## src/rtl/vram_arbiter.sv

```systemverilog
// Arbitrates a shared video RAM between a CPU and a VPU DMA engine using a halt/hold handshake.
// Optional grant timeout with sticky error flag is enabled by defining VRAM_ARB_TIMEOUT_EN.
module vram_arbiter #(
    parameter int unsigned TIMEOUT = 1023
) (
    input  logic        clk,
    input  logic        rst,
    input  logic        hold,
    input  logic        vramcs,
    input  logic [15:0] VADDR,
    output logic [7:0]  VDATA,
    output logic        hlda,
    input  logic [15:0] cpu_addr,
    input  logic [7:0]  cpu_do,
    output logic [7:0]  cpu_di,
    input  logic        cpu_rw,
    input  logic        cpu_vma,
    input  logic        cpu_ba,
    output logic        cpu_halt,
    output logic [15:0] mem_addr,
    output logic [7:0]  mem_di,
    input  logic [7:0]  mem_do,
    output logic        mem_cs,
    output logic        mem_we,
    output logic        arb_err
);

    typedef enum logic [1:0] {
        S_IDLE     = 2'd0,
        S_HALT_REQ = 2'd1,
        S_GRANTED  = 2'd2,
        S_RELEASE  = 2'd3
    } state_e;

    state_e      state_q, state_d;
    logic        cpu_halt_q, cpu_halt_d;
    logic        hlda_q, hlda_d;
    logic [7:0]  vdata_q, vdata_d;
    logic        tmo_c;
    logic        block_c;

`ifdef VRAM_ARB_TIMEOUT_EN
    localparam int unsigned CNT_W = (TIMEOUT < 2) ? 1 : $clog2(TIMEOUT + 1);

    logic [CNT_W-1:0] cnt_q, cnt_d;
    logic             err_q, err_d;
    logic             blk_q, blk_d;

    // cnt_d is the number of granted cycles including the current one
    always_comb begin
        cnt_d = '0;
        if (state_q == S_GRANTED) begin
            cnt_d = cnt_q + CNT_W'(1);
        end
        tmo_c = (state_q == S_GRANTED) && (cnt_d == CNT_W'(TIMEOUT));
        err_d = err_q | tmo_c;
        blk_d = tmo_c | (blk_q & hold);
    end

    always_ff @(posedge clk) begin
        if (rst) begin
            cnt_q <= '0;
            err_q <= 1'b0;
            blk_q <= 1'b0;
        end else begin
            cnt_q <= cnt_d;
            err_q <= err_d;
            blk_q <= blk_d;
        end
    end

    assign block_c = blk_q;
    assign arb_err = err_q;
`else
    logic unused_timeout;

    assign unused_timeout = ^32'(TIMEOUT);
    assign tmo_c          = 1'b0;
    assign block_c        = 1'b0;
    assign arb_err        = 1'b0;
`endif

    always_ff @(posedge clk) begin
        if (rst) begin
            state_q    <= S_IDLE;
            cpu_halt_q <= 1'b0;
            hlda_q     <= 1'b0;
            vdata_q    <= 8'h00;
        end else begin
            state_q    <= state_d;
            cpu_halt_q <= cpu_halt_d;
            hlda_q     <= hlda_d;
            vdata_q    <= vdata_d;
        end
    end

    always_comb begin
        state_d = state_q;
        case (state_q)
            S_IDLE:     if (hold && !block_c) state_d = S_HALT_REQ;
            S_HALT_REQ: begin
                if (!hold) begin
                    state_d = S_IDLE;
                end else if (cpu_ba) begin
                    state_d = S_GRANTED;
                end
            end
            S_GRANTED:  if (!hold || tmo_c) state_d = S_RELEASE;
            S_RELEASE:  state_d = S_IDLE;
            default:    state_d = S_IDLE;
        endcase
    end

    // Halt stays up through the turnaround cycle; grant tracks GRANTED exactly
    always_comb begin
        cpu_halt_d = (state_d != S_IDLE);
        hlda_d     = (state_d == S_GRANTED);
        vdata_d    = vdata_q;
        if (state_q == S_GRANTED && vramcs) begin
            vdata_d = mem_do;
        end
        mem_addr = cpu_addr;
        mem_di   = cpu_do;
        mem_cs   = cpu_vma;
        mem_we   = cpu_vma & ~cpu_rw;
        case (state_q)
            S_GRANTED: begin
                mem_addr = VADDR;
                mem_cs   = vramcs;
                mem_we   = 1'b0;
            end
            S_RELEASE: begin
                mem_cs = 1'b0;
                mem_we = 1'b0;
            end
            default: ;
        endcase
    end

    assign cpu_halt = cpu_halt_q;
    assign hlda     = hlda_q;
    assign VDATA    = vdata_q;
    assign cpu_di   = mem_do;

endmodule

```

## config.mk

```make
export PLATFORM = ihp-sg13g2
export DESIGN_NAME = vram_arbiter
export DESIGN_NICKNAME = d
export VERILOG_FILES = /design/src/rtl/vram_arbiter.sv
export SDC_FILE = /design/constraint.sdc
export NUM_CORES = 1
export LEC_CHECK = 0
export BUFFER_PORTS_ARGS = -buffer_cell sg13g2_buf_2
export CORE_AREA = 25 25 88 91
export CTS_BUF_LIST = sg13g2_buf_8
export DETAILED_ROUTE_END_ITERATION = 8
export DIE_AREA = 0 0 113 116
export PLACE_DENSITY_LB_ADDON = 0.08
export SYNTH_ARGS = -nofsm -noshare
export SYNTH_HDL_FRONTEND = slang
export SYNTH_SLANG_ARGS = --single-unit
export TNS_END_PERCENT = 30
```

## constraint.sdc

```tcl
create_clock -name clk -period 1.7 [get_ports clk]
set_input_delay 0.17 -clock clk [delete_from_list [all_inputs] [get_ports clk]]
set_output_delay 0.17 -clock clk [all_outputs]
set_load 0.05 [all_outputs]
```

==> metrics.md, run 1 <==
| Metric | Value |
|---|---|
| Top-count cell post-synth | mux2_1 |
| Hold Fails Final Rpt | 0 |
| Vias/cell | 4.81 |
| Syn Inst Count | 84 |
| First-pass GRT wire length | about 6400 um |
| Yosys reg bits | 12 |
| Die area | 0.0131 sq mm |
| Actual slew at the worst max-slew pin | ~230 ps |
| N_taps | 0 |
| Placeable Area | roughly 0.0040 sq mm |
| Syn_area_per_cell | approximately 17 sq um |
| Reg2reg start | state_q[1]$_SDFF_PP0_ |
| CP startpoint kind | flop |
| FF-to-FF End | VDATA[6]$_SDFFE_PP0P_ |
| Worst Hold Class | in -> reg |
| Fmax | approximately 0.8 GHz |
| Routed Antenna Nets | 0 |
| Routability cong. | ~0.6 |
| Port bufs | between 80 and 90 |
| Power per cell area | 351 mW/mm^2 |
| Clock transition at path regs | 30 ps |
| CTS sink cnt | 12 |
| Post-synth top area share | 0.401 |
| Clk_skew | around 0.25 ps |
| DRT Wirelength | between 4000 and 5000 um |
| IO Pins | 100 |
| Gr ovfl total | 0 |
| Wire length per cell | between 20 and 30 um |
| LEAKAGE | 123 nW |
| Period utilization | 0.727 |
| Post-synthesis sequential area ratio | 0.401 |
| Nets | 220 |
| Total negative slack | 0 ps |
| Critical path arrival | about 1100 ps |
| Slowest CP cell | dfrbpq_1 |
| Largest net degree at the start of global routing | 9 |
| Yosys Warn Count | 1 |
| Post-CTS Setup Bufs | 0 |
| Hold WS | roughly 200 ps |
| WHS Path Cells | 2 |
| Antenna cell count | 0 |
| CTS tree | built |
| Min Tclk post-route | 1240 ps |
| Vias in the first global route | 840 |
| Hold-fix buffers, CTS | 0 |
| Synth area leader | dfrbpq_1 |
| Max FO, Critical Path | 8 |
| H-tree levels | 1 |
| Min-Delay Endpoint | VDATA[3]$_SDFFE_PP0P_ |
| Status | complete, no violations |
| Worst reg-to-reg path cell count | 4 |
| # rows | 17 |
| HPWL after DPL | around 4300 um |
| Synth unique cells | 15 |
| Share of cells above drive strength 1 | 0.521 |
| Starting Density | 0.365 |
| Area grow syn2layout | 49.9% |
| VDD IR max | approximately 0.0036 V |
| Commonest cells post-synth | mux2_1 (24), buf_1 (18), dfrbpq_1 (12) |
| Max incr delay on CP | ~230 ps |
| Max_slew headroom | 0.909 |
| Finish-stage setup viols | 0 |
| Largest cells by area after synthesis | dfrbpq_1 (40%), mux2_1 (30%), buf_1 (8.9%) |
| Iteration-0 DRC Markers | 33 |
| Crit path required time | about 1500 ps |
| Fillcell total | 253 |
| Synthesized area | ~0.0015 sq mm |
| GRT Util Overall | 0.0474 |
| Via count of the routed design | ~780 |
| Clock tree buffer depth | 2 |
| RSZ-0062 raised after global routing | no |
| CTS Buf Count | 3 |
| Crit-path cells | nand2b_1, buf_1, mux2_1, buf_2 |
| Chip Width | approximately 110 um |
| CP Buf/Inv Count | 2 |
| Hold path startpoint | rst |
| Largest delay share family, worst path | buffers and inverters |
| Antenna violations before repair | 0 |
| # resized after CTS | 0 |
| CTS root buf | buf_8 |
| Worst-Skew Late Latency | roughly 120 ps |
| CP Class | reg -> out |
| Die Ht | about 120 um |
| First-pass iteration count of the detailed router | 2 |
| Max Cap Viol | 0 |
| Max-fanout violation count | 0 |
| Reg-to-reg slack, setup | approximately 600 ps |
| Most used DFF post-synth | dfrbpq_1 |
| Slew Viols, Final | 0 |
| # DRC | 0 |
| Crit end category | primary output |
==> cells by family (layout without fill, tap and decap cells) <==
group / count (synthesis) / after routing / share of synthesized area
muxes: 24 / 24 / 0.297
buffers and inverters: 21 / 89 / 0.131
and+or+nand+nor: 20 / 20 / 0.126
other: 2 / 13 / 0.00991
AOI/OAI and AO/OA: 5 / 5 / 0.0335
DFF: 12 / 12 / 0.401
==> placed cells by master (no fill, tap or decap) <==
cell	netlist	layout
buf_2	0	82
a21oi_1	4	4
nor2_1	1	1
nand3_1	1	1
dfrbpq_1	12	12
mux2_1	24	24
nand2_1	1	1
buf_1	18	4
nor2b_1	9	9
nand2b_1	6	6
tielo	1	1
nand3b_1	2	2
tiehi	1	12
buf_8	2	3
a21o_1	1	1
==> registers in the layout (all words and copies together) (netlist names) <==
name	count
state_q	2
VDATA	8
cpu_halt	1
hlda	1
==> layer usage <==
metal,GRT usage,part of all wire,wire (um)
Metal5,0,0,0
Metal4,0.00105,0.0070,33
Metal3,0.0829,0.50,2340
Metal2,0.108,0.49,2320
==> through the flow <==
stage	total power [mW]	std cells	area, sq um	setup WS, ps	util
6_report	0.770	163	2200	464	0.548
5_1_grt	0.797	163	2200	369	0.548
4_1_cts	0.776	163	2200	453	0.548
3_5_place_dp	0.582	160	2120	589	0.530
3_3_place_gp	0.580	160	2120	628	0.530
2_1_floorplan	0.534	95	1540	780	-
==> final cells by class <==
cell class / instances / area [sq um] / share of cell area
flip-flops and latches: 12 / 588 / 0.268
tie cells: 13 / 94.3 / 0.0430
multi-input cells: 49 / 670 / 0.305
repair buffers: 86 / 773 / 0.352
clock buffers: 3 / 70.8 / 0.0322
==> worst reg2reg max path: stages (launching register included) <==
cell and delay [ps]:
dfrbpq_1 230, nand3b_1 240, buf_1 220, mux2_1 170, nor2b_1 100
==> where the power goes <==
part / switching, mW / internal, mW
Sequential: 0.00296 / 0.391
Combinational: 0.110 / 0.0737
Clock: 0.0619 / 0.130
Total: 0.175 / 0.595
==> worst max-delay path by stage <==
stage | from | end | slack [ps] | cells after the start
after floorplan | state_q[1]$_SDFF_PP0_ | mem_addr[2] | 780 | 4
after global placement | state_q[1]$_SDFF_PP0_ | mem_addr[10] | 630 | 4
after detailed placement | state_q[1]$_SDFF_PP0_ | mem_cs | 590 | 4
after CTS | state_q[1]$_SDFF_PP0_ | mem_addr[9] | 450 | 4
after global routing | state_q[1]$_SDFF_PP0_ | mem_cs | 370 | 4
final | state_q[1]$_SDFF_PP0_ | mem_addr[11] | 460 | 4
Power figures use the tool's default switching activity.
==> run 2, diff against run 1 <==
Settings changed: CORE_AREA 25 25 88 91 to not set, CORE_MARGIN set to 25, CORE_UTILIZATION set to 34, DIE_AREA 0 0 113 116 to not set.
Clock period 1.7 ns to 1 ns, I/O delays scaled along.
==> run 2 against run 1 <==
Clock-buffer cell count is the same. Register-to-register slack got worse by 460 ps. Combinational power grew 87%. Non-clock buffer count up 4. Routed wire length is 8.5% higher. Sequential cell count is the same. Worst setup slack got worse by 420 ps. Clock power is 75% higher. Global-route usage increased by 0.32 points. Final cell count rose by 2.5%. Via count stayed put.
==> metrics.md, run 2 (synthesis gave the netlist of run 1 again) <==
| Metric | Value |
|---|---|
| Clk_skew | 0.342 ps |
| HPWL after DPL | ~4400 um |
| GRT Util Overall | 0.0506 |
| Nets | 224 |
| Antenna violations before repair | 0 |
| Fmax | around 1.0 GHz |
| Core Util, Final | 0.598 |
| Period utilization | 0.954 |
| CP Class | reg -> out |
| Die area | 0.0134 sq mm |
| Gr ovfl total | 0 |
| Wl on Metal2 | 3160 um |
| Worst-Skew Late Latency | between 100 and 150 ps |
| Max FO, Critical Path | 8 |
| Clock tree buffer depth | 2 |
| Max Cap Viol | 0 |
| First-pass iteration count of the detailed router | 2 |
| Cells after DPL | ~160 |
| CP startpoint | state_q[0]$_SDFF_PP0_ |
| N_taps | 0 |
| Worst Hold Class | in -> reg |
| Critical path arrival | ~850 ps |
| Vias/cell | 4.69 |
| CTS tree | built |
| Non-filler cells, final | roughly 170 |
| Power per cell area | ~580 mW/mm^2 |
| Vias in the first global route | about 860 |
| Most common cell after layout, fill and taps aside | buf_2 |
| Port bufs | 82 |
| Slew Viols, Final | 0 |
| Antenna cell count | 0 |
| Reg2reg start | state_q[1]$_SDFF_PP0_ |
| Hold Fails Final Rpt | 0 |
| Wire length per cell | approximately 31 um |
| First-pass GRT wire length | 7090 um |
| Max-fanout violation count | 0 |
| # rows | 16 |
| Iteration-0 DRC Markers | 31 |
| Routed Antenna Nets | 0 |
| Footprint of the multi-input gates | 675 sq um |
| Area grow syn2layout | 60.1% |
| Chip Width | 116 um |
| CTS Buf Count | 3 |
| CP startpoint kind | flop |
| Placeable Area | 0.00392 sq mm |
| Crit end category | primary output |
| Fillcell total | 225 |
| CTS sink cnt | 12 |
| Starting Density | 0.374 |
| Share of cells above drive strength 1 | 0.533 |
| Total negative slack | 0 ps |
| H-tree levels | 1 |
| LEAKAGE | ~110 nW |
| Largest net degree at the start of global routing | 9 |
| Via count of the routed design | ~800 |
| Most frequent cells in the layout | buf_2 (70), mux2_1 (24), dfrbpq_1 (12), tiehi (12), buf_4 (12) |
| Status | complete, no violations |
| IO Pins | 100 |
| Actual slew at the worst max-slew pin | ~140 ps |
| Max_slew headroom | 0.945 |
| Clock transition at path regs | ~30 ps |
| Crit path required time | ~900 ps |
| Max reg flops | 8 |
| Die Ht | about 120 um |
| Finish-stage setup viols | 0 |
| Min Tclk post-route | around 950 ps |
| Reg area | 588 sq um |
| Routability cong. | 0.555 |
| CTS root buf | buf_8 |
| Hold-fix buffers, CTS | 0 |
| DRT Wirelength | just over 5000 um |
| # DRC | 0 |
| Routed wl Metal4 | approximately 23 um |
| Routed wl Metal3 | ~1900 um |
| VDD IR max | 0.00351 V |
| Hold path startpoint | rst |
-- run 2: cell count changes in the layout (fill, tap and decap cells not counted) --
cell,previous run,this run
buf_2,82,70
buf_4,0,12
buf_8,3,6
buf_1,4,5
nand2b_1,6,5
nand2b_2,0,1
-- run 2: final timing paths --
kind | to | slack [ps] | depth (start not counted)
max | mem_addr[15] | 50 | 4
min | VDATA[3]$_SDFFE_PP0P_ | 130 | 2
max reg2reg | VDATA[6]$_SDFFE_PP0P_ | 150 | 4
min reg2reg | VDATA[1]$_SDFFE_PP0P_ | 380 | 2
-- run 2: what timing repair did --
action | CTS | global route
gates resized for setup | 14 | 4
setup buffers | 2 | 0
setup endpoints to repair | 16 | 16
-- run 2: cell type report --
| class | count | share of cell area |
|---|---|---|
| Timing Repair Buffer | 90 | 0.391 |
| Multi-Input combinational cell | 49 | 0.288 |
| Sequential cell | 12 | 0.251 |
| Tie cell | 13 | 0.0402 |
| Clock buffer | 3 | 0.0302 |
-- run 2: power by group --
group | switching, mW | internal (mW)
sequential | 0.00387 | 0.665
combinational | 0.195 | 0.149
clock | 0.115 | 0.221
total | 0.314 | 1.03
-- run 2: per-layer routing --
metal,global-route usage,part of all wire
Metal2,0.136,0.62
Metal3,0.0733,0.38
Metal4,0.000339,0.0045
Metal5,0,0
-- run 2: critical path: stages, from the launching register on --
cell and delay (ps):
dfrbpq_1 190, nand2b_2 150, buf_8 110, mux2_1 130
buf_2 140
-- run 2: per-stage QoR --
step,power (mW),setup slack [ps],hold slack (ps),area [sq um]
after floorplan,0.908,150,153,1540
final,1.35,45.9,129,2340
after detailed placement,0.993,10.2,200,2150
after global routing,1.39,-8.55,139,2340
after CTS,1.35,0.255,130,2320
after global placement,0.989,60.2,200,2150
